## config.mk

```make
export PLATFORM = ihp-sg13g2
export DESIGN_NAME = axis_wr_arb
export DESIGN_NICKNAME = d
export VERILOG_FILES = /design/src/rtl/axis_wr_arb.sv
export SDC_FILE = /design/constraint.sdc
export NUM_CORES = 1
export LEC_CHECK = 0
export BUFFER_PORTS_ARGS = -buffer_cell sg13g2_buf_4
export CAP_MARGIN = 20
export CORE_MARGIN = 20
export CORE_UTILIZATION = 49
export CTS_CLUSTER_SIZE = 8
export DETAILED_ROUTE_END_ITERATION = 16
export PLACE_DENSITY = 0.86
export REMOVE_ABC_BUFFERS = 1
export SYNTH_ARGS = -nofsm -noshare
export SYNTH_HDL_FRONTEND = slang
export SYNTH_SLANG_ARGS = --single-unit
```

## constraint.sdc

```tcl
create_clock -name clk -period 2.6 [get_ports clk]
set_input_delay 0.13 -clock clk [delete_from_list [all_inputs] [get_ports clk]]
set_output_delay 0.13 -clock clk [all_outputs]
set_load 0.05 [all_outputs]
```

## src/rtl/axis_wr_arb.sv

```systemverilog
// axis_wr_arb: round-robin arbiter that shares one AXI-Stream write-master port
// between N_REQ requesters. Each beat is {addr, data}. A grant covers one
// tlast-delimited packet or at most QUOTA beats, whichever ends first. The
// output goes through a single register stage that keeps full throughput.
// Optional feature macro: AXIS_WR_ARB_STATS_EN adds per-requester 32-bit
// accepted-beat counters on beat_cnt. When the macro is not defined,
// beat_cnt is tied to 0 and clr_stats is ignored.
module axis_wr_arb #(
  parameter int N_REQ      = 2,
  parameter int DATA_WIDTH = 64,
  parameter int ADDR_WIDTH = 32,
  parameter int QUOTA      = 8
) (
  input  logic                                      clk,
  input  logic                                      rstn,
  input  logic [N_REQ-1:0]                          s_axis_tvalid,
  output logic [N_REQ-1:0]                          s_axis_tready,
  input  logic [N_REQ*(DATA_WIDTH+ADDR_WIDTH)-1:0]  s_axis_tdata,
  input  logic [N_REQ-1:0]                          s_axis_tlast,
  output logic                                      m_axis_tvalid,
  input  logic                                      m_axis_tready,
  output logic [DATA_WIDTH+ADDR_WIDTH-1:0]          m_axis_tdata,
  output logic                                      m_axis_tlast,
  output logic [N_REQ-1:0]                          grant,
  output logic                                      busy,
  input  logic                                      clr_stats,
  output logic [N_REQ*32-1:0]                       beat_cnt
);

  localparam int BEAT_W = DATA_WIDTH + ADDR_WIDTH;
  localparam int PTR_W  = (N_REQ > 1) ? $clog2(N_REQ) : 1;
  localparam int CNT_W  = $clog2(QUOTA) + 1;
  localparam logic [CNT_W-1:0] CNT_LAST = CNT_W'(QUOTA - 1);

  typedef enum logic {IDLE_ST, GRANT_ST} state_t;

  state_t              state_q;
  logic [PTR_W-1:0]    ptr_q;      // last winner, search starts after it
  logic [PTR_W-1:0]    owner_q;    // index of current grant holder
  logic [N_REQ-1:0]    grant_q;
  logic [CNT_W-1:0]    cnt_q;      // beats accepted in the current grant
  logic                m_valid_q;
  logic                m_last_q;
  logic [BEAT_W-1:0]   m_data_q;

  logic                win_found_d;
  logic [PTR_W-1:0]    win_idx_d;
  logic [BEAT_W-1:0]   sel_beat;
  logic                sel_last;
  logic                out_free;
  logic                accept;

  // Rotating search: first valid requester after the previous winner.
  always_comb begin
    logic [PTR_W-1:0] cand;
    win_found_d = 1'b0;
    win_idx_d   = '0;
    cand        = '0;
    for (int k = 1; k <= N_REQ; k++) begin
      cand = PTR_W'((int'(ptr_q) + k) % N_REQ);
      if (!win_found_d && s_axis_tvalid[cand]) begin
        win_found_d = 1'b1;
        win_idx_d   = cand;
      end
    end
  end

  assign sel_beat = s_axis_tdata[int'(owner_q)*BEAT_W +: BEAT_W];
  assign sel_last = s_axis_tlast[owner_q];
  // The output register can take a new beat when empty or draining this cycle.
  assign out_free = ~m_valid_q | m_axis_tready;
  assign accept   = (state_q == GRANT_ST) & s_axis_tvalid[owner_q] & out_free;

  // Only the owner sees ready, and only while the output stage can take a beat.
  always_comb begin
    s_axis_tready = '0;
    if (state_q == GRANT_ST) begin
      s_axis_tready[owner_q] = out_free;
    end
  end

  // Arbitration FSM plus output register; a drain and a load in the same cycle keep valid high.
  always_ff @(posedge clk) begin
    if (!rstn) begin
      state_q   <= IDLE_ST;
      ptr_q     <= PTR_W'(N_REQ - 1);
      owner_q   <= '0;
      grant_q   <= '0;
      cnt_q     <= '0;
      m_valid_q <= 1'b0;
      m_last_q  <= 1'b0;
      m_data_q  <= '0;
    end else begin
      if (accept) begin
        m_valid_q <= 1'b1;
        m_data_q  <= sel_beat;
        m_last_q  <= sel_last;
      end else if (m_axis_tready) begin
        m_valid_q <= 1'b0;
      end

      case (state_q)
        IDLE_ST: begin
          if (win_found_d) begin
            grant_q <= N_REQ'(1) << win_idx_d;
            owner_q <= win_idx_d;
            ptr_q   <= win_idx_d;
            cnt_q   <= '0;
            state_q <= GRANT_ST;
          end
        end
        GRANT_ST: begin
          if (accept) begin
            cnt_q <= cnt_q + CNT_W'(1);
            // A quota cut leaves tlast as forwarded; the packet resumes on the next grant.
            if (sel_last || (cnt_q == CNT_LAST)) begin
              state_q <= IDLE_ST;
              grant_q <= '0;
            end
          end
        end
        default: state_q <= IDLE_ST;
      endcase
    end
  end

  assign m_axis_tvalid = m_valid_q;
  assign m_axis_tdata  = m_data_q;
  assign m_axis_tlast  = m_last_q;
  assign grant         = grant_q;
  assign busy          = (state_q == GRANT_ST) | m_valid_q;

`ifdef AXIS_WR_ARB_STATS_EN
  generate
    for (genvar gi = 0; gi < N_REQ; gi++) begin : g_stats
      logic [31:0] stat_q;
      // Accepted-beat counter for requester gi; clear has priority over increment.
      always_ff @(posedge clk) begin
        if (!rstn || clr_stats) begin
          stat_q <= '0;
        end else if (s_axis_tvalid[gi] && s_axis_tready[gi]) begin
          stat_q <= stat_q + 32'd1;
        end
      end
      assign beat_cnt[gi*32 +: 32] = stat_q;
    end
  endgenerate
`else
  logic unused_clr_stats;
  assign unused_clr_stats = clr_stats;
  assign beat_cnt         = '0;
`endif

endmodule

```

## ihp-sg13g2_excerpts/config.mk

```make
# Excerpt of ihp-sg13g2/config.mk
# A value set with ?= is a default, which the design's own settings replace.
export DONT_USE_CELLS += \
sg13g2_lgcp_1 \
sg13g2_sighold \
sg13g2_slgcp_1 \
sg13g2_dfrbp_2
export IO_PLACER_V ?= Metal2
export IO_PLACER_H ?= Metal3
export CORE_MARGIN ?= 17.5
export PLACE_DENSITY ?= 0.65
export MIN_ROUTING_LAYER    ?= Metal2
export MAX_ROUTING_LAYER    ?= Metal5
```

## ihp-sg13g2_excerpts/tech.lef

```lef
# Excerpt of ihp-sg13g2/lef/sg13g2_tech.lef
LAYER Metal2
  TYPE ROUTING ;
  DIRECTION VERTICAL ;
  PITCH 0.48 ;
  WIDTH 0.20 ;
END Metal2
LAYER Metal3
  TYPE ROUTING ;
  DIRECTION HORIZONTAL ;
  PITCH 0.42 ;
  WIDTH 0.20 ;
END Metal3
LAYER Metal4
  TYPE ROUTING ;
  DIRECTION VERTICAL ;
  PITCH 0.48 ;
  WIDTH 0.20 ;
END Metal4
LAYER Metal5
  TYPE ROUTING ;
  DIRECTION HORIZONTAL ;
  PITCH 0.42 ;
  WIDTH 0.20 ;
END Metal5
# Excerpt of ihp-sg13g2/lef/sg13g2_stdcell.lef
SITE CoreSite
  CLASS CORE ;
  SIZE 0.48 BY 3.78 ;
END CoreSite
```

## ihp-sg13g2_excerpts/setRC.tcl

```tcl
# Excerpt of ihp-sg13g2/setRC.tcl
# Resistance in kohm and capacitance in pF, per um of wire. Final timing uses extracted values instead.
set_layer_rc -layer Metal2 -resistance 2.53519E-03 -capacitance 1.69121E-04
set_layer_rc -layer Metal3 -resistance 1.54329E-03 -capacitance 1.82832E-04
set_layer_rc -layer Metal4 -resistance 6.31424E-04 -capacitance 1.66454E-04
set_layer_rc -layer Metal5 -resistance 6.84051E-04 -capacitance 8.57431E-05
set_wire_rc -signal -resistance 2.07259E-03 -capacitance 1.73072E-04
set_wire_rc -clock -resistance 2.48603E-03 -capacitance 1.44812E-04
```

## ihp-sg13g2_excerpts/cells.lib

```liberty
/* Excerpt of the cell library that the flow read, with its values unchanged. It holds, for a
   selection of cell families, the type with the most instances after synthesis of run 1. Some cells
   of the worst setup path after synthesis of run 1 are included. Delay tables are given for some
   arcs of that path, cut to the rows and columns near its slews and loads. The other tables are
   samples, cut to their first index points. Everything else is left out. */
/* ihp-sg13g2/lib/sg13g2_stdcell_typ_1p20V_25C.lib */
library (sg13g2_stdcell_typ_1p20V_25C) {
  delay_model : table_lookup;
  capacitive_load_unit (1,pf);
  leakage_power_unit : "1pW";
  time_unit : "1ns";
  voltage_unit : "1V";
  nom_temperature : 25;
  nom_voltage : 1.2;
  operating_conditions (sg13g2_stdcell_typ_1p20V_25C) {
    process : 1;
    temperature : 25;
    voltage : 1.2;
  }
  lu_table_template (TIMING_DELAY_7x7ds1) {
    variable_1 : input_net_transition;
    variable_2 : total_output_net_capacitance;
  }
  power_lut_template (passive_POWER_7x1ds1) {
    variable_1 : input_transition_time;
  }
  cell (sg13g2_buf_2) {
    area : 9.072;
    pin (X) {
      direction : "output";
      function : "A";
      timing () {
        related_pin : "A";
        timing_sense : positive_unate;
        timing_type : combinational;
        cell_fall (TIMING_DELAY_7x7ds1) {
          index_1 ("0.0186, 0.0966");
          index_2 ("0.001, 0.0468");
          values ( \
            "0.0610477, 0.122568", \
            "0.0973287, 0.160149" \
          );
        }
      }
    }
    pin (A) {
      direction : "input";
      capacitance : 0.00261926;
    }
  }
  cell (sg13g2_buf_4) {
    area : 14.5152;
    pin (X) {
      direction : "output";
      function : "A";
      timing () {
        related_pin : "A";
        timing_sense : positive_unate;
        timing_type : combinational;
        cell_rise (TIMING_DELAY_7x7ds1) {
          index_1 ("0.0186, 0.0966");
          index_2 ("0.001, 0.0936");
          values ( \
            "0.0708627, 0.146472", \
            "0.112562, 0.189354" \
          );
        }
      }
    }
    pin (A) {
      direction : "input";
      capacitance : 0.00370215;
    }
  }
  cell (sg13g2_buf_8) {
    area : 23.5872;
    pin (X) {
      direction : "output";
      function : "A";
      timing () {
        related_pin : "A";
        timing_sense : positive_unate;
        timing_type : combinational;
        cell_rise (TIMING_DELAY_7x7ds1) {
          index_1 ("0.0186, 0.0966");
          index_2 ("0.001, 0.1872");
          values ( \
            "0.0558704, 0.128711", \
            "0.0936785, 0.167695" \
          );
        }
      }
    }
    pin (A) {
      direction : "input";
      capacitance : 0.00856578;
    }
  }
  cell (sg13g2_dfrbpq_1) {
    area : 48.9888;
    cell_leakage_power : 510.516;
    pin (Q) {
      direction : "output";
      function : "IQ";
      timing () {
        related_pin : "CLK";
        timing_sense : non_unate;
        timing_type : rising_edge;
        cell_rise (TIMING_DELAY_7x7ds1) {
          index_1 ("0.0186, 0.0966");
          index_2 ("0.039, 0.0648, 0.108");
          values ( \
            "0.264872, 0.336742, 0.456284", \
            "0.303134, 0.374646, 0.494267" \
          );
        }
      }
    }
    pin (CLK) {
      direction : "input";
      capacitance : 0.00276968;
      internal_power () {
        rise_power (passive_POWER_7x1ds1) {
          index_1 ("0.0186, 0.0966");
          values ( \
            "0.0110468, 0.0106605" \
          );
        }
      }
    }
    pin (D) {
      direction : "input";
      capacitance : 0.00141962;
    }
    pin (RESET_B) {
      direction : "input";
      capacitance : 0.00508666;
    }
    ff (IQ,IQN) {
      clear : "RESET_B'";
      clocked_on : "CLK";
      next_state : "D";
    }
  }
  cell (sg13g2_mux2_1) {
    area : 18.144;
    cell_leakage_power : 246.339;
    pin (X) {
      direction : "output";
      function : "(!S*A0)+(S*A1)";
    }
    pin (A0) {
      direction : "input";
      capacitance : 0.00278055;
    }
    pin (A1) {
      direction : "input";
      capacitance : 0.00288461;
    }
    pin (S) {
      direction : "input";
      capacitance : 0.00505031;
    }
  }
  cell (sg13g2_nand2b_1) {
    area : 9.072;
    pin (Y) {
      direction : "output";
      function : "!(!A_N*B)";
      timing () {
        related_pin : "B";
        timing_sense : negative_unate;
        timing_type : combinational;
        cell_fall (TIMING_DELAY_7x7ds1) {
          index_1 ("0.174, 0.3294");
          index_2 ("0.001, 0.0234");
          values ( \
            "0.0754259, 0.198831", \
            "0.0940075, 0.24977" \
          );
        }
      }
    }
    pin (A_N) {
      direction : "input";
      capacitance : 0.00224218;
    }
    pin (B) {
      direction : "input";
      capacitance : 0.00302537;
    }
  }
  cell (sg13g2_nor2_1) {
    area : 7.2576;
    cell_leakage_power : 82.9235;
    pin (Y) {
      direction : "output";
      function : "!(A+B)";
    }
    pin (A) {
      direction : "input";
      capacitance : 0.00304068;
    }
    pin (B) {
      direction : "input";
      capacitance : 0.00291906;
    }
  }
  cell (sg13g2_nor2b_1) {
    area : 9.072;
    pin (Y) {
      direction : "output";
      function : "!(A+!B_N)";
      timing () {
        related_pin : "B_N";
        timing_sense : positive_unate;
        timing_type : combinational;
        cell_rise (TIMING_DELAY_7x7ds1) {
          index_1 ("0.0186, 0.0966");
          index_2 ("0.001, 0.0234");
          values ( \
            "0.0718906, 0.203199", \
            "0.105429, 0.236985" \
          );
        }
      }
    }
    pin (A) {
      direction : "input";
      capacitance : 0.00292348;
    }
    pin (B_N) {
      direction : "input";
      capacitance : 0.00226593;
    }
  }
}
```

# Word level (Yosys, flattened, before mapping)
# Index checks and enable logic that the tools add are counted.
[totals]
inputBits = 200
elab_cells = 65
memories = 0
register_bits = 107
latchBits = 0
mem_bits_rw = 0
rom_bits = 0
[classes]
magnitude_cmp = 4
addsub = 3
n_reduce_logical = 8
n_eq_ne = 4
n_mux = 28
n_div = 0
n_shift = 2
bitwise_logic = 7
n_mul = 1
[ops]
columns = ["cell", "count"]
rows = [
  ["indexed part select 192 x 9 -> 96 bit", 1],
  ["two-way mux 1 bit", 18],
  ["two-way mux 2 bit", 4],
  ["two-way mux 4 bit", 2],
  ["case mux 4 bit (2 select lines)", 1],
  ["less-than comparator 1 x 2 -> 1 bit, second input constant", 3],
  ["adder 4 x 1 -> 4 bit, second input constant", 1],
  ["equality test 4 x 3 -> 1 bit, second input constant", 1],
  ["!= test 2 x 1 -> 1 bit, second input constant", 2],
  ["case mux 2 bit (2 select lines)", 1],
  ["AND reduction 2 bit", 2],
  ["multiplier 1 x 2 -> 3 bit, second input constant", 1],
  ["AND reduction 3 bit", 1],
  ["adder 1 bit, second input constant", 2],
  ["bitwise AND 1 bit", 2],
  ["bitwise AND 2 bit", 1],
  ["logical AND 1 bit", 2],
  ["!= test 2 bit, second input constant", 1],
  ["NOT 1 bit", 2],
  ["OR 1 bit", 2],
  ["case mux 1 bit (2 select lines)", 1],
  ["nonzero test 2 bit", 1],
  ["<< shifter 1 x 1 -> 2 bit, first input constant", 1],
  ["demux 1 bit (select 1 bit)", 1],
  ["other kinds (3)", 3],
]

# Depth between registers and ports, before layout
# Gate-level depths: netlist of run 1.
[logic_depth]
depth_word = 10
ltp_mapped = 8

# Least setup slack after synthesis of run 1
# No wires, ideal clock.
[synth_timing]
path_type = "register to register"
from = "register m_valid_q, in the netlist m_axis_tvalid"
to = "register m_data_q[10], in the netlist m_axis_tdata[10]"
stages_incl_launch_ff = 9
setup_time_ps = 126
path_slack_ps = 1498
arrival_time_ps = 976
n_path_buf = 4
required_ps = 2474
path_cell_list = "dfrbpq_1 > nand2b_1 > buf_2 > nand3_1 > buf_4 > buf_8 > buf_4 > nor2b_1 > nor3_1"
[synth_between]
elab_chain_cells = 3
[synth_lines]
columns = ["element", "line", "source"]
rows = [
  ["start, declared", "42", "logic m_valid_q;"],
  ["start signal, assigned", "90", "m_valid_q <= 1'b0;"],
  ["start signal, assigned", "95", "m_valid_q <= 1'b1;"],
  ["start signal, assigned", "99", "m_valid_q <= 1'b0;"],
  ["NOT 1 bit", "71", "assign out_free = ~m_valid_q | m_axis_tready;"],
  ["OR 1 bit", "71", ""],
  ["bitwise AND 1 bit", "72", "assign accept = (state_q == GRANT_ST) & s_axis_tvalid[owner_q] & out_free;"],
  ["end signal, assigned", "96", "m_data_q <= sel_beat;"],
  ["end, declared", "44", "logic [BEAT_W-1:0] m_data_q;"],
]
# No other way between the ends.
# A chain may end at the register's enable or synchronous reset.

# Worst setup path after layout of run 1
[layout_timing]
from = "register owner_q"
to = "register m_data_q[40], in the netlist m_axis_tdata[40]"
[layout_between]
elab_chain_cells = 4
[layout_lines]
columns = ["element", "line", "source"]
rows = [
  ["start, declared", "39", "logic [PTR_W-1:0] owner_q;"],
  ["start signal, assigned", "106", "owner_q <= win_idx_d;"],
  ["parallel branches: the longest is 4 deep, another holds multiplier 1 x 2 -> 3 bit", "n/a", ""],
]
# Several ways; the timed one is not identified. The select of a mux whose other input is x is not followed.

# Cells and area after synthesis of run 1, for the excerpt's cell types
[synth_cells_by_type]
columns = ["lib_cell", "count", "total_area_um2"]
rows = [
  ["dfrbpq_1", 107, 5241.8],
  ["nor2_1", 104, 754.8],
  ["mux2_1", 100, 1814.4],
  ["nor2b_1", 97, 880.0],
  ["buf_4", 12, 174.2],
  ["buf_2", 10, 90.7],
  ["nand2b_1", 4, 36.3],
  ["buf_8", 2, 47.2],
  ["types not in the excerpt (15)", 222, 1857.9],
  ["total", 658, 10897.3],
]

# Slew, load and delay along the worst setup path after synthesis of run 1
# No wires, ideal clock.
[synth_path_start]
path_type = "register to register"
launch_clk_at_ns = 0.0000
[synth_arcs]
columns = ["lib_cell", "pins", "edge_in_out", "input_transition_ns", "fanout", "output_load_pF", "cell_delay_ns", "out_arrival_ns"]
rows = [
  ["dfrbpq_1", "CLK to Q", "rise to rise", 0.0000, 3, 0.0556, 0.3020, 0.3020],
  ["nand2b_1", "B to Y", "rise to fall", 0.2322, 1, 0.0026, 0.0919, 0.3940],
  ["buf_2", "A to X", "fall to fall", 0.0545, 7, 0.0200, 0.1036, 0.4975],
  ["nand3_1", "B to Y", "fall to rise", 0.0441, 1, 0.0039, 0.0473, 0.5448],
  ["buf_4", "A to X", "rise to rise", 0.0413, 8, 0.0327, 0.1090, 0.6538],
  ["buf_8", "A to X", "rise to rise", 0.0499, 10, 0.0374, 0.0854, 0.7392],
  ["buf_4", "A to X", "rise to rise", 0.0333, 10, 0.0230, 0.0967, 0.8358],
  ["nor2b_1", "B_N to Y", "rise to rise", 0.0405, 1, 0.0030, 0.0931, 0.9290],
  ["nor3_1", "B to Y", "rise to fall", 0.0702, 1, 0.0014, 0.0472, 0.9761],
]
[synth_path_end]
arrival_time_ns = 0.9761
required_ns = 2.4744
path_slack_ns = 1.4982

==> results of run 1 <==
synth_stat cells:
cell type  number
dfrbpq_1      107
nor2_1        104
mux2_1        100
nor2b_1        97
nor3_1         97
buf_1          87
buf_4          12
a21oi_1        10
buf_2          10
nand2_1         7
nand2b_1        4
o21ai_1         4
inv_1           3
nand4_1         3
and3_1          2
buf_8           2
nand3_1         2
or2_1           2
a221oi_1        1
and2_1          1
mux2_2          1
tiehi           1
tielo           1
layer usage:
metal   global-route usage, %  vias to the layer above  part of all wire, %
Metal1                      -                     2936                    -
Metal2                   28.3                     2266                   55
Metal3                   17.1                       57                   43
Metal4                 0.0870                        0                  1.5
Metal5                      0                        -                    0
power by group:
group	internal, µW	switching [µW]
Combinational	464	584
Sequential	2400	48.7
Clock	926	473
Total	3790	1110
cells by family after synthesis:
kind of cell | synth area share [%]
other | 0.133
buffers and inverters | 8.81
AO/OA/AOI/OAI | 1.30
AND/OR/NAND/NOR | 24.8
flip-flops | 48.1
multiplexers | 16.8
what timing repair did:
action	CTS	global route
hold endpoints to repair	3	0
gates resized for setup	0	0
hold buffers	1	0
setup buffers	0	0
stage by stage:
| stage | hold slack (ns) | power [µW] | std cells |
|---|---|---|---|
| finish | 0.113 | 4890 | 1109 |
| global route | 0.105 | 5040 | 1109 |
| CTS | 0.101 | 4910 | 1109 |
| detailed placement | 0.298 | 3500 | 1086 |
| global placement | 0.294 | 3480 | 1086 |
| floorplan | 0.211 | 3180 | 716 |
worst max-delay path, stage by stage (launching register included):
cell      delay (ns)
dfrbpq_1        0.24
buf_1           0.22
buf_1           0.23
buf_1           0.22
buf_1           0.26
mux2_1          0.22
nor2_1          0.07
nor3_1          0.05
layout make-up:
cell class	instances	area, µm²
Clock inverter	5	27.2
Inverter	3	16.3
Timing Repair Buffer	371	4890
Multi-Input combinational cell	435	4680
Fill cell	907	4530
Sequential cell	107	5240
Clock buffer	17	749
Tie cell	171	1240
flip-flops by register name, indices dropped and copies added (netlist names):
name,cells
cnt_q,4
grant,2
state_q,1
ptr_q,1
m_axis_tvalid,1
owner_q,1
m_axis_tlast,1
m_axis_tdata,96
worst paths after layout:
kind | to | slack, ns | startpoint | cells after the start
max | m_axis_tdata[40]$_SDFFE_PN0P_ | 0.99 | owner_q$_SDFFE_PN0P_ | 7
min | m_axis_tdata[48]$_SDFFE_PN0P_ | 0.11 | s_axis_tdata[144] | 4
max reg2reg | m_axis_tdata[40]$_SDFFE_PN0P_ | 0.99 | owner_q$_SDFFE_PN0P_ | 7
min reg2reg | m_axis_tdata[0]$_SDFFE_PN0P_ | 0.31 | m_axis_tdata[0]$_SDFFE_PN0P_ | 2
==> impl_results.rst, run 1 <==
.. list-table::
   :header-rows: 1

   * - Metric
     - Value
   * - Post-synthesis sequential element count
     - 107
   * - Initial core utilization
     - 51.0%
   * - Largest net degree at the start of global routing
     - 17
   * - Number of buffers added on ports
     - 301
   * - Number of remaining DRC errors
     - 0
   * - Via count of the first global-routing pass
     - 5612
   * - Final worst path period need
     - between 1.5 and 2 ns
   * - Metal2 wire length
     - 16400 µm
   * - Number of antenna violations at the first check in global routing
     - 0
   * - Latest clock arrival within the worst-skew pair
     - ~0.30 ns
   * - Share of the core filled with cells in the final layout
     - 78.8%
   * - Share of post-route cells with drive strength above 1
     - 28.9%
   * - Worst-path clk slew
     - 0.03 ns
   * - Most area-consuming cells after synthesis
     - dfrbpq_1 48%, mux2_1 17%, nor2b_1 8.1%, nor3_1 8.1%, nor2_1 6.9%
   * - Area growth from synthesis to layout
     - 54.6%
   * - Number of placed I/O pins
     - 367
   * - Violations in the final reports
     - max-fanout violations
   * - Count of cell types in the netlist
     - 23
   * - Clk Tree Root Cell
     - buf_8
   * - Combined global-route utilization of all metal layers
     - between 10% and 20%
   * - Die outline area
     - 35800 µm²
   * - Top cell type by total area after synthesis
     - dfrbpq_1
   * - Post-Syn Instances
     - 658
   * - Crit path DAT
     - 1.79 ns
   * - Finished Cell Area
     - about 17000 µm²
   * - Count of nets after finishing
     - 1306
   * - Routability congestion estimate
     - 0.611
   * - Total Metal4 wirelength after detailed routing
     - approximately 460 µm
   * - Maximum fanout along the worst path
     - 8
   * - Maximum count of clock buffers along a single path
     - 2
   * - Average via count per standard cell
     - 4.74
   * - Final worst slack
     - 0.987 ns
   * - Clk_skew
     - 0.0113 ns
   * - Post-Route Setup TNS
     - 0 ns
   * - Total number of tap cells
     - 0
   * - Sequential cell area fraction in the yosys report
     - 48.1%
   * - Transition time of the tightest slew-check pin
     - 0.319 ns
   * - Final Slew Violations
     - 0
   * - First-pass GRT wire length
     - 43900 µm
   * - Placed wire-length estimate after detailed placement
     - between 20000 and 30000 µm
   * - Power density over the cells
     - 290 nW/µm²
   * - FP Rows
     - 38
   * - Final hold violations
     - 0
   * - Period utilisation layout
     - 62.1%
   * - Inserted Diodes
     - 0
   * - Launching element type of the critical path
     - register
   * - Remaining global-route overflow
     - 0
   * - Slew headroom
     - 87.3%
   * - Data required, critical path
     - 2.77 ns
   * - TritonCTS Buffers
     - 17
   * - Number of warnings issued by yosys
     - 1
   * - Routed Metal3 length
     - 13000 µm
   * - Max IR drop VDD
     - 0.00236 V
   * - CTS H-tree lvls
     - 4
   * - Count of vias placed by the detailed router
     - 5259
   * - Area of the placeable core
     - 21400 µm²
   * - Mean routed wirelength per cell
     - 26.9 µm
   * - Leakage component of the power
     - between 0.4 and 0.5 µW
   * - Critical path endpoint category
     - register
   * - Run status
     - finished with violations
   * - DRC violation total after the first TritonRoute iteration
     - 227
   * - Crit path kind
     - reg2reg
   * - Number of optimization iterations in the first detailed-route pass
     - 4
   * - Height of the chip
     - 189 µm
   * - Die W
     - 189 µm
   * - Final Routed Wirelength
     - 29900 µm
   * - RSZ-0062 raised after global routing
     - no
   * - Most common cell after layout, fill and taps aside
     - buf_4
   * - Mean post-synth cell area
     - 16.6 µm²
   * - Worst Hold Class
     - in2reg
   * - Placement Cell Area
     - ~16000 µm²
   * - TritonCTS clock tree
     - done
   * - Post-Syn Area
     - 10900 µm²
   * - Max Freq
     - 0.620 GHz
   * - Proportion of netlist area held by the largest area contributor
     - 48.1%
   * - Maxcap violations
     - 0
   * - Pins over their fanout limit
     - 1
   * - ANT nets after route
     - 0
   * - Setup-violating endpoint count in the final report
     - 0
   * - Clock sink total
     - 107
   * - Most frequent cells in the layout
     - 301 x buf_4, 107 x dfrbpq_1, 107 x tiehi, 104 x nor2_1, 100 x mux2_1
   * - Placement-stage worst setup slack
     - 0.979 ns
No activity file was read; power rests on OpenSTA's default activity.
==> inputs of run 2 (changes only) <==
--- a/config.mk
+++ b/config.mk
@@ -8,10 +8,10 @@
 export BUFFER_PORTS_ARGS = -buffer_cell sg13g2_buf_4
 export CAP_MARGIN = 20
 export CORE_MARGIN = 20
-export CORE_UTILIZATION = 49
+export CORE_UTILIZATION = 47
 export CTS_CLUSTER_SIZE = 8
 export DETAILED_ROUTE_END_ITERATION = 16
-export PLACE_DENSITY = 0.86
+export PLACE_DENSITY = 0.83
 export REMOVE_ABC_BUFFERS = 1
 export SYNTH_ARGS = -nofsm -noshare
 export SYNTH_HDL_FRONTEND = slang
==> constraint.sdc (replaced) <==
create_clock -name clk -period 1.6 [get_ports clk]
set_input_delay 0.08 -clock clk [delete_from_list [all_inputs] [get_ports clk]]
set_output_delay 0.08 -clock clk [all_outputs]
set_load 0.05 [all_outputs]
==> run 2 against run 1 <==
Register-to-register slack lost 0.77 ns. Clock power increased by 61%. Count of clock-buffer cells in the layout is the same. Setup slack got worse by 0.77 ns. Non-clock buffer count up 5. Global-route usage decreased by 0.53 points. Hold slack got worse by 0.043 ns. First-iteration DRC count down 17%. Critical path depth decreased by 1. Largest power group unchanged. The flow still finishes with violations (max-fanout violations).
==> impl_results.rst, run 2 (synthesized netlist as in run 1, its figures left out) <==
.. list-table::
   :header-rows: 1

   * - Metric
     - Value
   * - Run status
     - finished with violations
   * - Violations in the final reports
     - max-fanout violations
   * - Crit path kind
     - reg2reg
   * - Final Hold Slack
     - 0.0700 ns
   * - Critical path endpoint category
     - register
   * - TritonCTS clock tree
     - done
   * - Final Routed Wirelength
     - 29200 µm
   * - Crit-path cells
     - buf_1 -> buf_1 -> buf_1 -> mux2_1 -> nor2_1 -> nor3_1
   * - Post-Route Setup TNS
     - 0 ns
   * - Final Slew Violations
     - 0
   * - Number of buffers added on ports
     - approximately 300
   * - Max Freq
     - ~0.7 GHz
   * - Period utilisation layout
     - 86.7%
   * - Logic depth of the worst path, buffers included
     - 6
   * - TritonCTS Buffers
     - 17
   * - Maximum count of clock buffers along a single path
     - 2
   * - Placed wire-length estimate after detailed placement
     - 25300 µm
   * - Most frequent cells in the layout
     - 301 x buf_4, 107 x dfrbpq_1, 107 x tiehi, 104 x nor2_1, 100 x mux2_1
   * - Pins over their fanout limit
     - 1
   * - Crit path DAT
     - 1.56 ns
   * - Count of vias placed by the detailed router
     - 5233
   * - Final worst slack
     - 0.212 ns
   * - Crit-path max cell delay
     - 0.26 ns
   * - Clk Tree Root Cell
     - buf_8
   * - Launching element type of the critical path
     - register
   * - Max IR drop VDD
     - 0.00535 V
   * - Clk_skew
     - 0.00176 ns
   * - Via count of the first global-routing pass
     - 5791
   * - ANT nets after route
     - 0
   * - RSZ-0062 raised after global routing
     - no
   * - Worst-path clk slew
     - 0.03 ns
   * - Die W
     - slightly below 200 µm
   * - Placement-stage worst setup slack
     - 0.171 ns
   * - CTS H-tree lvls
     - 4
   * - Largest net degree at the start of global routing
     - 17
   * - Remaining global-route overflow
     - 0
   * - Most common cell after layout, fill and taps aside
     - buf_4
   * - Routability congestion estimate
     - roughly 0.62
   * - Depth of the worst hold-timing path
     - 4
   * - Latest clock arrival within the worst-skew pair
     - 0.29 ns
   * - Maximum fanout along the worst path
     - 8
   * - Placed cell count
     - 1091
   * - Die outline area
     - 37000 µm²
   * - First-pass GRT wire length
     - 43100 µm
   * - Inserted Diodes
     - 0
   * - Average via count per standard cell
     - between 4 and 5
   * - DRC violation total after the first TritonRoute iteration
     - approximately 190
   * - Transition time of the tightest slew-check pin
     - 0.295 ns
   * - Slew headroom
     - 88.2%
   * - Combined global-route utilization of all metal layers
     - between 10% and 20%
   * - Height of the chip
     - 192 µm
   * - Total number of tap cells
     - 0
   * - Most numerous cell on the critical path
     - buf_1
   * - Number of placed I/O pins
     - 367
   * - Setup-violating endpoint count in the final report
     - 0
   * - Number of optimization iterations in the first detailed-route pass
     - 4
   * - Worst Hold Class
     - in2reg
   * - Final worst path period need
     - 1.39 ns
   * - Count of nets after finishing
     - 1311
   * - Number of remaining DRC errors
     - 0
   * - Number of fill cells in the layout
     - 989
   * - Final hold violations
     - 0
   * - Initial core utilization
     - 48.7%
   * - Clock sink total
     - 107
   * - Largest register FFs
     - 96
   * - Data required, critical path
     - 1.77 ns
   * - Number of antenna violations at the first check in global routing
     - 0
   * - Worst-path cell with the longest stage delay
     - dfrbpq_1
   * - Maxcap violations
     - 0
   * - Share of post-route cells with drive strength above 1
     - about 29%
   * - Worst path buffer plus inverter count
     - 3
   * - Mean routed wirelength per cell
     - 26.2 µm
   * - Power density over the cells
     - ~470 nW/µm²
   * - Family of cells with the greatest summed delay on the critical path
     - buffers and inverters
   * - Area of the placeable core
     - 22400 µm²
   * - FP Rows
     - 39
   * - Final standard cell count with taps included and fillers excluded
     - 1114
   * - Cells on worst reg2reg path
     - 6
   * - Leakage component of the power
     - 0.487 µW
   * - Area growth from synthesis to layout
     - 55.1%
-- run 2: area by class of cell --
class                      instances  area (µm²)  share of cell area (%)
inverter                           3        16.3                  0.0966
clock inverter                     5        27.2                   0.161
timing repair buffer             376        4940                    29.2
clock buffer                      17         749                    4.43
sequential                       107        5240                    31.0
tie                              171        1240                    7.34
multi-input combinational        435        4680                    27.7
-- run 2: repair_timing --
item	CTS	global route
endpoints found under the hold margin	3	0
setup buffers	0	0
hold buffers	1	0
gates resized for setup	0	0
-- run 2: worst reg2reg max path, delay by kind of cell (launching register included) --
| family | cells | stage delay [ns] |
|---|---|---|
| muxes | 1 | 0.22 |
| and+or+nand+nor | 2 | 0.10 |
| DFF | 1 | 0.26 |
| buffers and inverters | 3 | 0.67 |
-- run 2: worst paths after layout --
kind | startpoint | endpoint | slack (ns)
worst min-delay path | s_axis_tdata[100] | m_axis_tdata[4]$_SDFFE_PN0P_ | 0.07
worst min register to register | m_axis_tdata[4]$_SDFFE_PN0P_ | m_axis_tdata[4]$_SDFFE_PN0P_ | 0.30
worst max-delay path | owner_q$_SDFFE_PN0P_ | m_axis_tdata[48]$_SDFFE_PN0P_ | 0.21
worst max register to register | owner_q$_SDFFE_PN0P_ | m_axis_tdata[48]$_SDFFE_PN0P_ | 0.21
-- run 2: power breakdown --
part / total, µW / internal, µW / switching (µW)
clock: 2250 / 1500 / 742
sequential: 3970 / 3890 / 79.4
combinational: 1700 / 758 / 942
-- run 2: stage by stage --
step / total power (µW) / instance area, µm² / utilization, %
after floorplan: 5160 / 11200 / -
final: 7920 / 16900 / 75.6
after global routing: 8190 / 16900 / 75.6
after global placement: 5660 / 16100 / 72.0
after detailed placement: 5690 / 16100 / 72.0
after CTS: 7960 / 16900 / 75.6
-- run 2: layer usage --
layer / routed length, µm / vias up / GRT usage (%)
Metal5: 0 / - / 0
Metal4: 307 / 0 / 0.134
Metal3: 12800 / 38 / 16.4
Metal2: 16100 / 2243 / 26.7
Metal1: - / 2952 / -
==> inputs of run 3 (changes only) <==
--- a/config.mk
+++ b/config.mk
@@ -7,11 +7,12 @@
 export LEC_CHECK = 0
 export BUFFER_PORTS_ARGS = -buffer_cell sg13g2_buf_4
 export CAP_MARGIN = 20
+export CELL_PAD_IN_SITES_DETAIL_PLACEMENT = 1
+export CELL_PAD_IN_SITES_GLOBAL_PLACEMENT = 1
 export CORE_MARGIN = 20
-export CORE_UTILIZATION = 47
-export CTS_CLUSTER_SIZE = 8
+export CORE_UTILIZATION = 35
 export DETAILED_ROUTE_END_ITERATION = 16
-export PLACE_DENSITY = 0.83
+export PLACE_DENSITY = 0.82
 export REMOVE_ABC_BUFFERS = 1
 export SYNTH_ARGS = -nofsm -noshare
 export SYNTH_HDL_FRONTEND = slang
==> run 3 against run 2 <==
The flow still finishes with violations (max-fanout violations). Sequential power about the same. Total power increased by 0.53%. Die area increased by 27%. Critical endpoint is now m_axis_tdata[90]$_SDFFE_PN0P_. Highest routed layer unchanged.
==> impl_results.rst, run 3 (synthesized netlist as in run 1, its figures left out) <==
.. list-table::
   :header-rows: 1

   * - Metric
     - Value
   * - Share of the core filled with cells in the final layout
     - 56.4%
   * - Clk Tree Root Cell
     - buf_8
   * - CTS H-tree lvls
     - 4
   * - Area growth from synthesis to layout
     - 55.0%
   * - Largest net degree at the start of global routing
     - 17
   * - Number of post-CTS setup repair buffers
     - 0
   * - Latest clock arrival within the worst-skew pair
     - around 0.30 ns
   * - Setup-violating endpoint count in the final report
     - 0
   * - Combined global-route utilization of all metal layers
     - 8.91%
   * - Worst-path cell with the longest stage delay
     - dfrbpq_1
   * - Data required, critical path
     - 1.78 ns
   * - Routability congestion estimate
     - 0.619
   * - Transition time of the tightest slew-check pin
     - 0.323 ns
   * - Total number of tap cells
     - 0
   * - Max IR drop VDD
     - between 0.007 and 0.008 V
   * - Clock sink total
     - ~110
   * - Share of post-route cells with drive strength above 1
     - between 20% and 30%
   * - Via count of the first global-routing pass
     - 5994
   * - Slew headroom
     - 87.1%
   * - Crit path kind
     - reg2reg
   * - Count of vias placed by the detailed router
     - 5332
   * - Final Slew Violations
     - 0
   * - Critical path endpoint category
     - register
   * - Maximum fanout along the worst path
     - 8
   * - Crit path DAT
     - 1.60 ns
   * - Height of the chip
     - 216 µm
   * - Cells resized by post-CTS repair
     - 0
   * - Mean routed wirelength per cell
     - 28.4 µm
   * - Maxcap violations
     - 0
   * - Die outline area
     - 46900 µm²
   * - Final Routed Wirelength
     - 31600 µm
   * - Final worst path period need
     - 1.42 ns
   * - Placed wire-length estimate after detailed placement
     - 27600 µm
   * - Most numerous cell on the critical path
     - buf_1
   * - Average via count per standard cell
     - about 4.8
   * - Worst-path clk slew
     - 0.03 ns
   * - Placement-stage worst setup slack
     - 0.130 ns
   * - Final standard cell count with taps included and fillers excluded
     - between 1000 and 1500
   * - Largest register FFs
     - 96
   * - Grt Metal3 use
     - ~14%
   * - First-pass GRT wire length
     - 46600 µm
   * - Violations in the final reports
     - max-fanout violations
   * - Remaining global-route overflow
     - 0
   * - Pins over their fanout limit
     - 1
   * - Number of antenna violations at the first check in global routing
     - 0
   * - Period utilisation layout
     - 88.7%
   * - Power density over the cells
     - 471 nW/µm²
   * - FP Rows
     - 45
   * - ANT nets after route
     - 0
   * - Run status
     - finished with violations
   * - Final hold violations
     - 0
   * - Die W
     - around 220 µm
   * - TritonCTS Buffers
     - 17
   * - DRC violation total after the first TritonRoute iteration
     - 187
   * - Maximum count of clock buffers along a single path
     - 2
   * - Initial core utilization
     - 36.4%
   * - Final worst slack
     - roughly 0.18 ns
   * - Global Route Metal4 Usage
     - 0%
   * - Placed cell count
     - 1090
   * - Inserted Diodes
     - 0
   * - Number of placed I/O pins
     - 367
   * - RSZ-0062 raised after global routing
     - no
   * - Most frequent cells in the layout
     - 303 x buf_4, 107 x dfrbpq_1, 107 x tiehi, 104 x nor2_1, 100 x mux2_1
   * - Most used routing layer
     - Metal2
   * - Number of remaining DRC errors
     - 0
   * - Max Freq
     - 0.704 GHz
   * - Most common cell after layout, fill and taps aside
     - buf_4
   * - GRT Metal2 Usage
     - 22.6%
   * - Worst Hold Class
     - in2reg
   * - Clk_skew
     - 0.00507 ns
   * - Post-Route Setup TNS
     - 0 ns
   * - Crit-path max cell delay
     - 0.28 ns
   * - Number of optimization iterations in the first detailed-route pass
     - 4
   * - Count of nets after finishing
     - 1310
   * - Area of the placeable core
     - about 30000 µm²
   * - Number of buffers added on ports
     - 301
   * - TritonCTS clock tree
     - done
   * - Final Total Pwr
     - about 8000 µW
   * - Launching element type of the critical path
     - register
   * - Leakage component of the power
     - 0.845 µW
   * - Crit-path cells
     - mux2_2 -> nand3_1 -> buf_4 -> buf_1 -> buf_1 -> nor2b_1 -> nor3_1
[run 3: final timing paths]
| check | start | endpoint | slack [ns] | cells after the start |
|---|---|---|---|---|
| setup / recovery | owner_q$_SDFFE_PN0P_ | m_axis_tdata[90]$_SDFFE_PN0P_ | 0.18 | 7 |
| hold / removal | s_axis_tdata[140] | m_axis_tdata[44]$_SDFFE_PN0P_ | 0.06 | 4 |
| setup reg to reg | owner_q$_SDFFE_PN0P_ | m_axis_tdata[90]$_SDFFE_PN0P_ | 0.18 | 7 |
| hold reg to reg | m_axis_tdata[85]$_SDFFE_PN0P_ | m_axis_tdata[85]$_SDFFE_PN0P_ | 0.31 | 2 |
[run 3: routing by layer]
| metal | vias to the layer above | routed length [µm] |
|---|---|---|
| Metal4 | 0 | 124 |
| Metal1 | 2950 | - |
| Metal2 | 2362 | 17600 |
| Metal5 | - | 0 |
| Metal3 | 20 | 13900 |
[run 3: per-stage QoR]
| step | instance area, µm² | hold slack [ns] |
|---|---|---|
| after global routing | 16900 | 0.0470 |
| after floorplan | 11200 | 0.161 |
| after global placement | 16100 | 0.240 |
| final | 16900 | 0.0629 |
| after detailed placement | 16100 | 0.251 |
| after CTS | 16900 | 0.0279 |
[run 3: worst max-delay path, delay by kind of cell, from the launching register on]
family	cells	cell delay, ns
buffers and inverters	3	0.50
AND/OR/NAND/NOR	3	0.29
flip-flops	1	0.28
multiplexers	1	0.24
[run 3: what timing repair did]
item | in CTS | in global routing
hold endpoints to repair | 3 | 0
hold buffers | 1 | 0
setup endpoints to repair | 0 | 0
[run 3: power by group]
group,total (µW),switching (µW),internal [µW]
Combinational,1710,951,757
Sequential,3970,78.4,3890
Clock,2280,775,1510
[run 3: final cells by class]
| class | count | area (µm²) |
|---|---|---|
| tie cells | 171 | 1240 |
| clock buffers | 17 | 749 |
| repair buffers | 375 | 4930 |
| inverters | 3 | 16.3 |
| clock inverters | 5 | 27.2 |
| fillers | 2023 | 13100 |
| flip-flops and latches | 107 | 5240 |
| multi-input cells | 435 | 4680 |
